[src/rtl/tinyqv_periph_arbiter_pkg.sv]
// tinyQV peripheral arbiter: shared types and constants.
// Bus size encodings, FSM states and the timeout error word.
package tinyqv_periph_pkg;

  localparam logic [1:0] SIZE_NONE = 2'b11;
  localparam logic [1:0] SIZE_8    = 2'b00;
  localparam logic [1:0] SIZE_16   = 2'b01;
  localparam logic [1:0] SIZE_32   = 2'b10;

  localparam logic [31:0] TIMEOUT_ERR_DATA = 32'hFFFF_FFFF;

  typedef enum logic [1:0] {
    IDLE = 2'd0,
    BUSY = 2'd1,
    RESP = 2'd2
  } state_t;

  function automatic logic is_req(
    input logic [1:0] write_n,
    input logic [1:0] read_n
  );
    return (write_n != SIZE_NONE) ||
           (read_n != SIZE_NONE);
  endfunction

endpackage

[src/rtl/tinyqv_periph_arbiter_if.sv]
// tinyQV peripheral bus bundle: one requester/completer link.
// master drives the request, slave returns ready and read data.
interface tinyqv_periph_if #(
  parameter int ADDR_W = 28
) ();

  logic [ADDR_W-1:0] addr;
  logic [1:0]        write_n;
  logic [1:0]        read_n;
  logic [31:0]       wdata;
  logic              ready;
  logic [31:0]       rdata;

  modport master (
    output addr, write_n, read_n, wdata,
    input  ready, rdata
  );

  modport slave (
    input  addr, write_n, read_n, wdata,
    output ready, rdata
  );

endinterface

[src/rtl/tinyqv_periph_arbiter_rr_arb2.sv]
// tinyQV peripheral arbiter: 2-way round-robin pick.
// On a tie the master that did not win last time is chosen.
module tinyqv_rr_arb2 (
  input  logic req0,
  input  logic req1,
  input  logic last_grant,
  output logic grant,
  output logic valid
);

  assign valid = req0 | req1;

  // pick the sole requester, or alternate on a tie
  always_comb begin
    grant = 1'b0;
    unique case (1'b1)
      (req0 && req1):  grant = ~last_grant;
      (req1 && !req0): grant = 1'b1;
      default:         grant = 1'b0;
    endcase
  end

endmodule

[src/rtl/tinyqv_periph_arbiter.sv]
// tinyQV peripheral bus arbiter: CPU (m0) vs DMA/debug (m1).
// Optional bus timeout: define TINYQV_PERIPH_TIMEOUT_EN.
module tinyqv_periph_arbiter
  import tinyqv_periph_pkg::*;
#(
  parameter int ADDR_W         = 28,
  parameter int TIMEOUT_CYCLES = 255
) (
  input  logic clk,
  input  logic rstn,
  tinyqv_periph_if.slave  m0,
  tinyqv_periph_if.slave  m1,
  tinyqv_periph_if.master data,
  output logic bus_err
);

  state_t            state;
  logic              last_grant;
  logic              gnt;
  logic              req0;
  logic              req1;
  logic              pick;
  logic              pick_vld;
  logic              tmo;
  logic [31:0]       ret_data;

  logic [ADDR_W-1:0] bus_addr;
  logic [1:0]        bus_wr;
  logic [1:0]        bus_rd;
  logic [31:0]       bus_out;
  logic [1:0]        rdy;
  logic [31:0]       rdata0;
  logic [31:0]       rdata1;

  logic [ADDR_W-1:0] sel_addr;
  logic [1:0]        sel_wr;
  logic [1:0]        sel_rd;
  logic [31:0]       sel_wdata;

  assign req0 = is_req(m0.write_n, m0.read_n);
  assign req1 = is_req(m1.write_n, m1.read_n);

  tinyqv_rr_arb2 u_arb (
    .req0       (req0),
    .req1       (req1),
    .last_grant (last_grant),
    .grant      (pick),
    .valid      (pick_vld)
  );

  // select the winner's request; write beats read
  always_comb begin
    sel_addr  = m0.addr;
    sel_wr    = m0.write_n;
    sel_rd    = m0.read_n;
    sel_wdata = m0.wdata;
    if (pick) begin
      sel_addr  = m1.addr;
      sel_wr    = m1.write_n;
      sel_rd    = m1.read_n;
      sel_wdata = m1.wdata;
    end
    if (sel_wr != SIZE_NONE) begin
      sel_rd = SIZE_NONE;
    end
  end

`ifdef TINYQV_PERIPH_TIMEOUT_EN
  localparam int CNT_W =
    (TIMEOUT_CYCLES > 255) ?
    $clog2(TIMEOUT_CYCLES + 1) : 8;

  logic [CNT_W-1:0] cnt;

  assign tmo = (state == BUSY) && !data.ready &&
               (cnt == CNT_W'(TIMEOUT_CYCLES - 1));

  // count BUSY cycles spent waiting on the slave
  always_ff @(posedge clk or negedge rstn) begin
    if (!rstn) begin
      cnt <= '0;
    end else if (state != BUSY) begin
      cnt <= '0;
    end else if (!data.ready) begin
      cnt <= cnt + 1'b1;
    end
  end
`else
  localparam int unused_timeout = TIMEOUT_CYCLES;

  assign tmo = 1'b0;
`endif

  assign ret_data = data.ready ? data.rdata
                               : TIMEOUT_ERR_DATA;

  // grant, hold the registered bus, return the response
  always_ff @(posedge clk or negedge rstn) begin
    if (!rstn) begin
      state      <= IDLE;
      last_grant <= 1'b1;
      gnt        <= 1'b0;
      bus_addr   <= '0;
      bus_wr     <= SIZE_NONE;
      bus_rd     <= SIZE_NONE;
      bus_out    <= '0;
      rdy        <= 2'b00;
      rdata0     <= '0;
      rdata1     <= '0;
      bus_err    <= 1'b0;
    end else begin
      unique case (state)
        IDLE: begin
          if (pick_vld) begin
            gnt        <= pick;
            last_grant <= pick;
            bus_addr   <= sel_addr;
            bus_wr     <= sel_wr;
            bus_rd     <= sel_rd;
            bus_out    <= sel_wdata;
            state      <= BUSY;
          end
        end
        BUSY: begin
          if (data.ready || tmo) begin
            bus_wr  <= SIZE_NONE;
            bus_rd  <= SIZE_NONE;
            rdy     <= {gnt, ~gnt};
            bus_err <= tmo;
            if (gnt) rdata1 <= ret_data;
            else     rdata0 <= ret_data;
            state   <= RESP;
          end
        end
        RESP: begin
          rdy     <= 2'b00;
          bus_err <= 1'b0;
          state   <= IDLE;
        end
        default: state <= IDLE;
      endcase
    end
  end

  assign data.addr    = bus_addr;
  assign data.write_n = bus_wr;
  assign data.read_n  = bus_rd;
  assign data.wdata   = bus_out;

  assign m0.ready = rdy[0];
  assign m0.rdata = rdata0;
  assign m1.ready = rdy[1];
  assign m1.rdata = rdata1;

endmodule
[src/flat_wrapper.sv]
// flat-port wrapper written by rule: the top's interface ports become plain ports
module tinyqv_periph_arbiter_flat import tinyqv_periph_pkg::*;
#(
  parameter int ADDR_W         = 28,
  parameter int TIMEOUT_CYCLES = 255
)
  (clk, rstn, bus_err, m0_addr, m0_write_n, m0_read_n, m0_wdata, m0_ready, m0_rdata, m1_addr, m1_write_n, m1_read_n, m1_wdata, m1_ready, m1_rdata, data_addr, data_write_n, data_read_n, data_wdata, data_ready, data_rdata);
  tinyqv_periph_if #(.ADDR_W(ADDR_W)) m0_i ();
  tinyqv_periph_if #(.ADDR_W(ADDR_W)) m1_i ();
  tinyqv_periph_if #(.ADDR_W(ADDR_W)) data_i ();
  input  logic clk;
  input  logic rstn;
  output logic bus_err;
  input wire logic [$bits(m0_i.addr)-1:0] m0_addr;
  input wire logic [$bits(m0_i.write_n)-1:0] m0_write_n;
  input wire logic [$bits(m0_i.read_n)-1:0] m0_read_n;
  input wire logic [$bits(m0_i.wdata)-1:0] m0_wdata;
  output wire logic [$bits(m0_i.ready)-1:0] m0_ready;
  output wire logic [$bits(m0_i.rdata)-1:0] m0_rdata;
  input wire logic [$bits(m1_i.addr)-1:0] m1_addr;
  input wire logic [$bits(m1_i.write_n)-1:0] m1_write_n;
  input wire logic [$bits(m1_i.read_n)-1:0] m1_read_n;
  input wire logic [$bits(m1_i.wdata)-1:0] m1_wdata;
  output wire logic [$bits(m1_i.ready)-1:0] m1_ready;
  output wire logic [$bits(m1_i.rdata)-1:0] m1_rdata;
  output wire logic [$bits(data_i.addr)-1:0] data_addr;
  output wire logic [$bits(data_i.write_n)-1:0] data_write_n;
  output wire logic [$bits(data_i.read_n)-1:0] data_read_n;
  output wire logic [$bits(data_i.wdata)-1:0] data_wdata;
  input wire logic [$bits(data_i.ready)-1:0] data_ready;
  input wire logic [$bits(data_i.rdata)-1:0] data_rdata;
  assign m0_i.addr = m0_addr;
  assign m0_i.write_n = m0_write_n;
  assign m0_i.read_n = m0_read_n;
  assign m0_i.wdata = m0_wdata;
  assign m0_ready = m0_i.ready;
  assign m0_rdata = m0_i.rdata;
  assign m1_i.addr = m1_addr;
  assign m1_i.write_n = m1_write_n;
  assign m1_i.read_n = m1_read_n;
  assign m1_i.wdata = m1_wdata;
  assign m1_ready = m1_i.ready;
  assign m1_rdata = m1_i.rdata;
  assign data_addr = data_i.addr;
  assign data_write_n = data_i.write_n;
  assign data_read_n = data_i.read_n;
  assign data_wdata = data_i.wdata;
  assign data_i.ready = data_ready;
  assign data_i.rdata = data_rdata;
  tinyqv_periph_arbiter #(.ADDR_W(ADDR_W), .TIMEOUT_CYCLES(TIMEOUT_CYCLES)) u_core (.clk(clk), .rstn(rstn), .m0(m0_i), .m1(m1_i), .data(data_i), .bus_err(bus_err));
endmodule
[config.mk]
export PLATFORM = asap7
export DESIGN_NAME = tinyqv_periph_arbiter_flat
export DESIGN_NICKNAME = d
export VERILOG_FILES = /design/src/rtl/tinyqv_periph_arbiter_pkg.sv /design/src/rtl/tinyqv_periph_arbiter_if.sv /design/src/rtl/tinyqv_periph_arbiter_rr_arb2.sv /design/src/rtl/tinyqv_periph_arbiter.sv /design/src/flat_wrapper.sv
export SDC_FILE = /design/constraint.sdc
export NUM_CORES = 1
export LEC_CHECK = 0
export ABC_AREA = 1
export BUFFER_PORTS_ARGS = -buffer_cell BUFx3_ASAP7_75t_R
export CORE_MARGIN = 1.2
export CORE_UTILIZATION = 51
export CORNER = TC
export DETAILED_ROUTE_END_ITERATION = 12
export PLACE_DENSITY = 0.83
export SETUP_SLACK_MARGIN = 40.0
export SYNTH_ARGS = -nofsm -noshare
export SYNTH_HDL_FRONTEND = slang
export SYNTH_SLANG_ARGS = --single-unit
[constraint.sdc]
# times in ps, capacitances in fF
create_clock -name clk -period 280 [get_ports clk]
set_input_delay 42 -clock clk [delete_from_list [all_inputs] [get_ports clk]]
set_output_delay 42 -clock clk [all_outputs]
set_load 5 [all_outputs]
==> key figures, run 1 <==
Run status
  – Status: finished clean

Global route
  – First-pass GRT wire length: 4.64 mm
  – Most crowded layer after global routing: M2
  – Largest net degree at the start of global routing: 47
  – M3 Track Usage GR: 27.8%
  – Global Route M4 Usage: 6.33%
  – Number of global-route vias before repair: 9083
  – Grt total ovfl: 0
  – Global Route Usage Sum: 13.7%
  – M2 global-route usage: 28.4%

Synth
  – Ys flop type: DFFASRHQNx1
  – Register area share after synthesis: 52.2%
  – Synth unique cells: 18
  – Top post-synthesis cells by area: DFFASRHQNx1 52%, AOI22x1 9.3%, AOI21x1 8.0%
  – Synthesized area: 97.3 um2
  – Yosys warnings: 1
  – Seq cells post-synth: 134
  – Mapped Cells: 673
  – Top cell type's share of synthesized area: 52.2%
  – Synth top cells by count: 140 x INVx1, 134 x DFFASRHQNx1, 73 x AO21x1
  – Syn avg cell area: 0.145 um2
  – Cell accounting for the most synthesized area: DFFASRHQNx1
  – Ys async rst share: 100%
  – Count leader, synth: INVx1

Critical path
  – CP Class: reg -> reg
  – Reg2Reg Depth: 6
  – Crit path launch type: flop
  – Critical Path AT: 308 ps
  – Reg2Reg Setup Slack: 32 ps
  – Max FO, Critical Path: 9
  – Crit-path slowest cell: DFFASRHQNx1
  – FF-to-FF Start: u_core.state[0]
  – Critical Path End Type: flop
  – Worst R2R End: u_core.data.addr[23]
  – Critical-path cell list: AND2x2 > NAND2x2 > BUFx3 > BUFx12f > AOI21x1 > AOI22x1
  – Critical path's largest stage delay: 72 ps
  – Critical path required time: 340 ps

Clocking
  – CTS Buf Count: 17
  – CTS tree: done
  – Clk root buf: BUFx4
  – TritonCTS Sinks: 134
  – Clock Tree Buf Depth: 2
  – Worst-skew pair later-pin latency: 83 ps
  – Worst-path clk slew: 15 ps
  – H-Tree Depth: 4

Place
  – GPL Wtd Cong: 0.562
  – Placed cells: 1181
  – Hpwl dp: 1.88 mm
  – Port buffer count: 292

Floorplan
  – Core area: 186 um2
  – Die area: 263 um2
  – # IOs: 294
  – # rows: 50
  – Height of the die: 16.2 um
  – Initial Utilization: 52.4%
  – DIE WIDTH: 16.2 um

Routing
  – Final wirelength: 3.74 mm
  – Via density: 6.59
  – Detail Route Antenna Nets: 0
  – Detailed Routing Iterations Pass 1: 4
  – DR WL/cell: 2.36 um
  – DRT iter0 DRCs: 267
  – DRC: 0
  – Total vias in the final route: 10405

STA
  – Post-route minimum period: 248 ps
  – Period utilisation layout: 88.7%
  – Setup_tns: 0 ps
  – Final Hold Violating Endpoints: 0
  – Tightest Pin Transition: 110 ps
  – Final Skew: 5.57 ps
  – Slew HR: 65.6%
  – Final Setup Violations: 0
  – Min Hold Slack: 3.39 ps
  – Fmax: 4020 MHz
  – RSZ-0062 raised after global routing: yes
  – Pins Over Slew Limit: 0

Layout
  – Nets: 1632
  – Share of layout cells above drive strength 1: 49.3%
  – Post-Layout Cell Count: 1580
  – Area Overhead vs Synth: 70.9%
  – Diode count: 0

Job
  – Maxcap violations: 0

Worst hold path
  – Hold Path Class: in -> reg
  – Hold_sp: m1_read_n[1]
  – Endpoint, Worst Hold: u_core.data.read_n[1]
  – Hold Crit Depth: 4

Pwr
  – Leak: 126 nW
  – Peak supply drop: 8.79 mV
  – Tot Pwr: 0.00448 W
  – Pwr Density: 26900 nW/um2
[sequential cells by signal (all words and copies together), names as in the netlist]
register             flops
u_core.data.read_n       2
u_core.data.addr        28
u_core.data.wdata       32
u_core.m0.rdata         32
u_core.last_grant        1
u_core.data.write_n      2
u_core.state             2
u_core.gnt               1
u_core.m1.rdata         32
u_core.rdy               2
[where the power goes]
part	switching [W]	internal [W]
clock	0.000247	0.000347
sequential	0.000231	0.00100
combinational	0.00151	0.00114
total	0.00199	0.00249
[placed cells by master (no fill, tap or decap), drive strengths merged, types with 2 or more instances in the layout]
cell type  instances
BUF              708
INV              147
DFFASRHQN        134
TIEHI            134
AO21              73
NAND2             71
NOR2              71
AOI21             67
AOI22             62
AND2               5
OAI21              3
AND3               2
[stage by stage]
stage	util (%)	area (um2)	worst slack, ps
finish	89.5	166	31.5
global route	89.5	166	29.2
global placement	70.8	132	25.0
floorplan	-	103	39.7
CTS	83.7	156	39.4
detailed placement	70.8	132	23.2
[cells by family (layout without fill, tap and decap cells)]
group,count (synthesis),in the layout,share of synthesized area [%]
other,2,135,0.0899
and+or+nand+nor,150,150,13.6
DFF,134,134,52.2
buffers and inverters,182,856,9.93
AOI/OAI and AO/OA,205,205,24.2
[metal layers]
metal / wire length (um) / vias to the layer above
M7: 0 / -
M4: 632 / 226
M3: 1810 / 1239
M1: - / 3571
M5: 259 / 0
M6: 0 / 0
M2: 1040 / 5369
[final cells by class]
| cell class | count | area [um2] |
|---|---|---|
| Timing Repair Buffer | 685 | 57.9 |
| Sequential cell | 134 | 50.8 |
| Multi-Input combinational cell | 355 | 37.1 |
| Fill cell | 604 | 19.6 |
| Inverter | 141 | 6.24 |
| Tie cell | 135 | 5.90 |
| Clock buffer | 23 | 4.53 |
| Tap cell | 100 | 2.92 |
| Clock inverter | 7 | 0.904 |
[how the worst max path moves through the flow]
stage	from	endpoint	slack, ps	depth (start not counted)
after floorplan	u_core.state[1]	u_core.m1.rdata[10]	40	8
after global placement	m1_read_n[0]	u_core.data.write_n[0]	25	8
after detailed placement	m1_read_n[0]	u_core.data.addr[15]	23	8
after CTS	u_core.state[0]	u_core.data.wdata[2]	39	6
after global routing	u_core.state[0]	u_core.data.addr[23]	29	6
final	u_core.state[0]	u_core.data.addr[23]	32	6
[critical path, delay by kind of cell (launching register included)]
family / cells / cell delay (ps)
simple gates: 2 / 55
buf+inv: 2 / 58
compound gates: 2 / 34
flops: 1 / 72
[timing repair]
item                                    in CTS  in global routing
pin swaps                                    1                  4
gates cloned                                 1                  4
hold buffers                               244                 66
hold endpoints to repair                   152                 34
endpoints found under the setup margin     112                148
setup buffers                                2                 52
resized for setup                            9                 20
(Power assumes the default switching activity.)
==> run 2: changes to the inputs <==
--- a/config.mk
+++ b/config.mk
@@ -5,13 +5,13 @@
 export SDC_FILE = /design/constraint.sdc
 export NUM_CORES = 1
 export LEC_CHECK = 0
-export ABC_AREA = 1
 export BUFFER_PORTS_ARGS = -buffer_cell BUFx3_ASAP7_75t_R
 export CORE_MARGIN = 1.2
-export CORE_UTILIZATION = 51
+export CORE_UTILIZATION = 52
 export CORNER = TC
 export DETAILED_ROUTE_END_ITERATION = 12
 export PLACE_DENSITY = 0.83
+export RECOVER_POWER = 50
 export SETUP_SLACK_MARGIN = 40.0
 export SYNTH_ARGS = -nofsm -noshare
 export SYNTH_HDL_FRONTEND = slang
==> run 2 against run 1 <==
Net effect:
- worst hold slack better by 2.3 ps
- synthesized area up 10%
- utilization down 8.5 points
- highest routed layer unchanged
==> key figures, run 2 <==
STA
  – Min Hold Slack: 5.73 ps (+2.34 ps)
  – Final Hold Violating Endpoints: 0 (unchanged)
  – RSZ-0062 raised after global routing: yes
  – Post-route minimum period: 258 ps (+9.55 ps)
  – Pins Over Slew Limit: 0 (unchanged)
  – Tightest Pin Transition: 165 ps (+54.7 ps)
  – Period utilisation layout: 92.2% (+3.4 points)
  – Fmax: 3880 MHz (-3.7%)
  – Slew HR: 48.5% (-17 points)
  – Final Setup Violations: 0 (unchanged)
  – Setup_tns: 0 ps (unchanged)
  – Final Skew: 4.67 ps (-0.898 ps)

Routing
  – DR WL/cell: 2.04 um (-14%)
  – Total vias in the final route: 9289 (-11%)
  – Via density: 6.20 (-5.9%)
  – Final wirelength: 3.06 mm (-18%)
  – DRT iter0 DRCs: 179 (-33%)
  – DRC: 0 (unchanged)
  – Detail Route Antenna Nets: 0 (unchanged)
  – Detailed Routing Iterations Pass 1: 4 (unchanged)

Global route
  – Number of global-route vias before repair: 8893 (-2.1%)
  – First-pass GRT wire length: 4.53 mm (-2.5%)
  – Grt total ovfl: 0 (unchanged)
  – Largest net degree at the start of global routing: 65 (+38%)
  – Global Route Usage Sum: 12.5% (-1.3 points)

Critical path
  – Critical Path AT: 321 ps (+13 ps)
  – Critical Path End Type: flop
  – Critical path's largest stage delay: 69 ps (-3 ps)
  – Max FO, Critical Path: 8 (-1)
  – Crit path launch type: flop
  – CP Class: reg -> reg
  – Crit-path most repeated cell: BUFx2
  – Crit path buf inv count: 2 (unchanged)
  – Critical-path cell list: BUFx2 > OR3x1 > BUFx2 > NAND2x1 > OA21x2
  – Crit-path slowest cell: DFFASRHQNx1
  – Kind of cell adding the most delay to the critical path: buffers and inverters
  – Critical path required time: 343 ps (+4 ps)

Synth
  – Syn avg cell area: 0.147 um2 (+1.8%)
  – Ys flop type: DFFASRHQNx1
  – Register area share after synthesis: 47.4% (-4.8 points)
  – Yosys warnings: 1 (unchanged)
  – Ys async rst share: 100% (unchanged)
  – Top post-synthesis cells by area: DFFASRHQNx1 47%, OA31x2 12%, AND2x2 9.9%
  – Cell accounting for the most synthesized area: DFFASRHQNx1
  – Synthesized area: 107 um2 (+10%)
  – Seq cells post-synth: 134 (unchanged)
  – Top cell type's share of synthesized area: 47.4% (-4.8 points)
  – Mapped Cells: 728 (+8.2%)
  – Synth unique cells: 24 (+6)
  – Count leader, synth: INVx1
  – Synth top cells by count: 136 x INVx1, 134 x DFFASRHQNx1, 121 x AND2x2

Pwr
  – Peak supply drop: 9.09 mV (+3.4%)
  – Leak: 123 nW (-2.0%)
  – Pwr Density: 26400 nW/um2 (-1.9%)

Layout
  – Area Overhead vs Synth: 51.8%
  – # fillers: 806 (+33%)
  – Post-Layout Cell Count: 1499 (-5.1%)
  – Multi-input logic area: 45.2 um2 (+22%)
  – Commonest non-fill, non-tap cell in the layout: BUFx3
  – Diode count: 0 (unchanged)
  – Most frequent cells in the layout: 298 x BUFx3, 235 x BUFx2, 136 x INVx1
  – Share of layout cells above drive strength 1: 57.6% (+8.4 points)
  – Reg area: 50.8 um2 (unchanged)
  – Nets: 1545 (-5.3%)

Floorplan
  – # IOs: 294 (unchanged)
  – Die area: 281 um2 (+6.7%)
  – Height of the die: 16.8 um (+3.3%)
  – DIE WIDTH: 16.8 um (+3.3%)
  – Core area: 201 um2 (+8.1%)
  – Initial Utilization: 53.3% (+0.96 points)
  – # rows: 52 (+4.0%)

Clocking
  – CTS tree: done
  – TritonCTS Sinks: 134 (unchanged)
  – H-Tree Depth: 4 (unchanged)
  – Worst-path clk slew: 14 ps (about the same)
  – Worst-skew pair later-pin latency: 82 ps (about the same)
  – CTS Buf Count: 17 (unchanged)
  – Clock Tree Buf Depth: 2 (unchanged)
  – Clk root buf: BUFx4

Worst hold path
  – Hold Path Class: in -> reg

Job
  – Maxcap violations: 0 (unchanged)

Place
  – Placed cells: 1228 (+4.0%)
  – GPL Wtd Cong: 0.566 (+0.68%)
  – Port buffer count: 292 (unchanged)
  – Hpwl dp: 1.92 mm (+1.8%)

Run status
  – Status: finished clean
## run 2: final timing paths
path / startpoint / endpoint / slack, ps / cells past startpoint
min in group asynchronous: rstn / u_core.last_grant / 14 / 4
worst min-delay path: m0_wdata[10] / u_core.data.wdata[10] / 6 / 3
worst max-delay path: u_core.state[0] / u_core.m1.rdata[8] / 22 / 5
max in group asynchronous: rstn / u_core.data.wdata[11] / 156 / 5
worst max register to register: u_core.state[0] / u_core.m1.rdata[8] / 22 / 5
worst min register to register: u_core.m1.rdata[19] / u_core.m1.rdata[19] / 70 / 2
## run 2: worst min-delay path: stages
cell,delay (ps)
BUFx3,15
AND2x2,21
OA31x2,23
## run 2: timing repair
| item | 4_1_cts | 5_1_grt |
|---|---|---|
| hold buffers | 200 | 0 |
| endpoints found under the setup margin | 97 | 140 |
| pin swaps | 0 | 2 |
| resized for setup | 13 | 24 |
| hold endpoints to repair | 170 | 0 |
| setup buffers | 4 | 25 |
| cloned | 2 | 8 |
## run 2: layout make-up
type | count | area share [%]
flip-flops and latches | 134 | 31.2
repair buffers | 548 | 28.5
multi-input cells | 410 | 27.8
inverters | 136 | 3.66
tie cells | 135 | 3.63
clock buffers | 23 | 2.69
well taps | 104 | 1.86
clock inverters | 9 | 0.601
## run 2: logic make-up (layout without fill, tap and decap cells)
group           after synthesis  in the layout  synth area share (%)
flops                       134            134                  47.4
compound gates              148            148                  20.7
buf+inv                     182            716                  10.4
other cells                   2            135                0.0817
simple gates                262            262                  21.4
## run 2: routing by layer
metal	GRT usage, %	wire length (um)
M4	5.86	419
M5	4.15	161
M7	0	0
M2	26.1	985
M3	25.1	1500
M6	0	0
## run 2: power breakdown
group	leakage (nW)	switching (W)	internal, W
sequential	24.6	0.000212	0.000998
clock	7.31	0.000239	0.000332
combinational	91.3	0.00131	0.00121
total	123	0.00176	0.00254
## run 2: stage by stage
step | cell area [um2] | power [W] | setup WS [ps] | utilization [%]
after detailed placement | 139 | 0.00349 | 1.33 | 69.0
after CTS | 160 | 0.00415 | 31.7 | 79.4
after floorplan | 113 | 0.00297 | 39.7 | -
after global routing | 163 | 0.00442 | 17.2 | 80.9
after global placement | 139 | 0.00346 | 6.55 | 69.0
final | 163 | 0.00430 | 21.9 | 80.9
==> run 3: changes to the inputs <==
--- a/config.mk
+++ b/config.mk
@@ -5,9 +5,10 @@
 export SDC_FILE = /design/constraint.sdc
 export NUM_CORES = 1
 export LEC_CHECK = 0
+export ABC_AREA = 1
 export BUFFER_PORTS_ARGS = -buffer_cell BUFx3_ASAP7_75t_R
 export CORE_MARGIN = 1.2
-export CORE_UTILIZATION = 52
+export CORE_UTILIZATION = 51
 export CORNER = TC
 export DETAILED_ROUTE_END_ITERATION = 12
 export PLACE_DENSITY = 0.83
==> constraint.sdc (replaced) <==
# times in ps, capacitances in fF
create_clock -name clk -period 280 [get_ports clk]
set_input_delay 42 -clock clk [delete_from_list [all_inputs] [get_ports clk]]
set_output_delay 42 -clock clk [all_outputs]
set_load 1 [all_outputs]
==> run 3 against run 2 <==
Net effect:
- non-clock buffer count rose by 108
- setup slack worse by 4.9 ps
- largest power group unchanged
- sequential cell count stayed put
==> key figures, run 3 (synthesis gave the netlist of run 1 again) <==
Critical path
  – CP startpoint: u_core.state[0]
  – Max FO, Critical Path: 46 (+38)
  – Reg2Reg Depth: 5 (unchanged)
  – Critical-path cell list: AND2x2 > NAND2x2 > BUFx24 > AOI21x1 > AOI22x1
  – FF-to-FF Start: u_core.state[0]
  – Critical path required time: 340 ps (-4 ps)
  – Critical Path AT: 323 ps (about the same)
  – Critical Path End Type: flop
  – Reg2Reg Setup Slack: 17 ps (-5 ps)
  – Crit-path slowest cell: DFFASRHQNx1
  – Worst R2R End: u_core.data.wdata[23]
  – CP Class: reg -> reg
  – Critical path's largest stage delay: 72 ps (+3 ps)
  – Crit path launch type: flop
  – Setup crit end: u_core.data.wdata[23]

Routing
  – M3 Wirelength: 1.72 mm (+15%)
  – DRT iter0 DRCs: 212 (+18%)
  – Routed wl M4: 559 um (+33%)
  – DR WL/cell: 2.25 um (+10%)
  – M2 Routed Length: 991 um (+0.61%)
  – Detail Route Antenna Nets: 0 (unchanged)
  – DRC: 0 (unchanged)
  – Total vias in the final route: 9970 (+7.3%)
  – Final wirelength: 3.49 mm (+14%)
  – Detailed Routing Iterations Pass 1: 4 (unchanged)
  – Via density: 6.43 (+3.7%)

Pwr
  – Pwr Density: 23700 nW/um2 (-10%)
  – Combinational share of power: 52.6% (-6.0 points)
  – Leak: 120 nW (-2.5%)
  – Clk pwr share: 15.3% (+2.0 points)
  – Sequential Power Share: 32.1% (+3.9 points)
  – Sw Pwr: 0.00150 W (-15%)
  – Int Pwr: 0.00236 W (-7.1%)
  – Net Sw Frac: 38.9% (-2.1 points)
  – Peak supply drop: 8.53 mV (-6.2%)

STA
  – Slew HR: 41.0% (-7.6 points)
  – Final Setup Violations: 0 (unchanged)
  – Period utilisation layout: 93.9% (+1.8 points)
  – Final Skew: 4.85 ps (+0.187 ps)
  – Setup_tns: 0 ps (unchanged)
  – Fmax: 3800 MHz (-1.9%)
  – Pins Over Slew Limit: 0 (unchanged)
  – Min Hold Slack: 3.77 ps (-1.96 ps)
  – RSZ-0062 raised after global routing: yes
  – Final Hold Violating Endpoints: 0 (unchanged)
  – Post-route minimum period: 263 ps (+4.90 ps)
  – Tightest Pin Transition: 189 ps (+24.2 ps)

Global route
  – Global Route M4 Usage: 6.33% (+0.46 points)
  – Global Route Usage Sum: 13.7% (+1.3 points)
  – Number of global-route vias before repair: 9083 (+2.1%)
  – M2 global-route usage: 28.4% (+2.3 points)
  – Grt total ovfl: 0 (unchanged)
  – Largest net degree at the start of global routing: 47 (-28%)
  – Most crowded layer after global routing: M2
  – First-pass GRT wire length: 4.64 mm (+2.5%)
  – M3 Track Usage GR: 27.8% (+2.6 points)

Worst hold path
  – Hold Path Class: in -> reg
  – Hold Crit Depth: 4 (+1)

Place
  – Port buffer count: 292 (unchanged)
  – Hpwl dp: 1.88 mm (-1.7%)
  – GPL Wtd Cong: 0.562 (-0.67%)
  – Placed Area: 132 um2 (-5.0%)

Floorplan
  – Die area: 263 um2 (-6.3%)
  – DIE WIDTH: 16.2 um (-3.2%)
  – Height of the die: 16.2 um (-3.2%)
  – Initial Utilization: 52.4% (-0.96 points)
  – Core area: 186 um2 (-7.5%)
  – # IOs: 294 (unchanged)
  – # rows: 50 (-3.8%)

Clocking
  – CTS Buf Count: 17 (unchanged)
  – Worst-path clk slew: 15 ps (about the same)
  – Worst-skew pair later-pin latency: 83 ps (about the same)
  – TritonCTS Sinks: 134 (unchanged)
  – CTS tree: done
  – H-Tree Depth: 4 (unchanged)
  – Clock Tree Buf Depth: 2 (unchanged)
  – Clk root buf: BUFx4

Layout
  – Area Overhead vs Synth: 67.1%
  – Finished Cell Area: 163 um2 (about the same)
  – Commonest non-fill, non-tap cell in the layout: BUFx2
  – Share of layout cells above drive strength 1: 48.1% (-9.5 points)
  – Diode count: 0 (unchanged)
  – Most frequent cells in the layout: 373 x BUFx2, 262 x BUFx3, 138 x INVx1
  – Nets: 1603 (+3.8%)

Job
  – Maxcap violations: 0 (unchanged)

Run status
  – Status: finished clean
run 3: cell types whose count changed in the layout (fill, tap and decap cells not counted), sizes merged, moves of 6 or more:
cell / before / now
AO21: 34 / 73
AOI21: 6 / 67
NOR2: 33 / 71
NAND2: 97 / 71
OA31: 60 / 0
AND2: 121 / 5
OA21: 34 / 0
BUF: 571 / 679
OAI22: 6 / 0
AOI22: 0 / 62
run 3: what timing repair did:
item / 4_1_cts / 5_1_grt
gates resized for setup: 9 / 20
endpoints found under the setup margin: 112 / 118
gates cloned: 1 / 4
pin swaps: 1 / 4
hold buffers: 244 / 66
endpoints found under the hold margin: 152 / 34
setup buffers: 2 / 23
run 3: worst min-delay path by stage:
| stage | from | endpoint | slack (ps) |
|---|---|---|---|
| 6_report | m1_wdata[19] | u_core.data.wdata[19] | 4 |
| 5_1_grt | m1_wdata[19] | u_core.data.wdata[19] | 0.4 |
| 4_1_cts | m0_wdata[6] | u_core.data.wdata[6] | -20 |
| 3_5_place_dp | u_core.data.wdata[30] | u_core.data.wdata[30] | 58 |
| 3_3_place_gp | u_core.data.wdata[26] | u_core.data.wdata[26] | 58 |
| 2_1_floorplan | rstn | u_core.data.read_n[0] | 15 |
run 3: per-stage QoR:
step | utilization [%] | cells | total power, W | setup slack, ps
final | 87.5 | 1551 | 0.00386 | 17.0
after global routing | 87.5 | 1551 | 0.00396 | 20.0
after CTS | 83.7 | 1458 | 0.00367 | 39.4
after detailed placement | 70.8 | 1181 | 0.00301 | 23.2
after global placement | 70.8 | 1181 | 0.00298 | 25.0
after floorplan | - | 806 | 0.00235 | 39.7
run 3: area by class of cell:
class | instances | area [um2]
clock buffer | 23 | 4.53
clock inverter | 7 | 0.904
fill | 669 | 23.2
inverter | 141 | 6.23
multi-input combinational | 355 | 37.0
sequential | 134 | 50.8
tap | 100 | 2.92
tie | 135 | 5.90
timing repair buffer | 656 | 54.4
run 3: metal layers:
metal | up-vias | share of wire, %
M1 | 3513 | -
M2 | 5151 | 28
M3 | 1119 | 49
M6 | 2 | 0
M7 | - | 0.057
M4 | 183 | 16
M5 | 2 | 6.2
run 3: critical path: cells and delay by family, from the launching register on:
| family | cells | cell delay, ps |
|---|---|---|
| AND/OR/NAND/NOR | 2 | 56 |
| buffers and inverters | 1 | 34 |
| flip-flops | 1 | 72 |
| AO/OA/AOI/OAI | 2 | 48 |
run 3: power groups by stage:
stage / clock (W) / combinational [W] / sequential, W
detailed placement: 0 / 0.00178 / 0.00123
CTS: 0.000587 / 0.00186 / 0.00122
global route: 0.000608 / 0.00211 / 0.00125
floorplan: 0 / 0.00116 / 0.00120
finish: 0.000591 / 0.00203 / 0.00124
global placement: 0 / 0.00176 / 0.00122
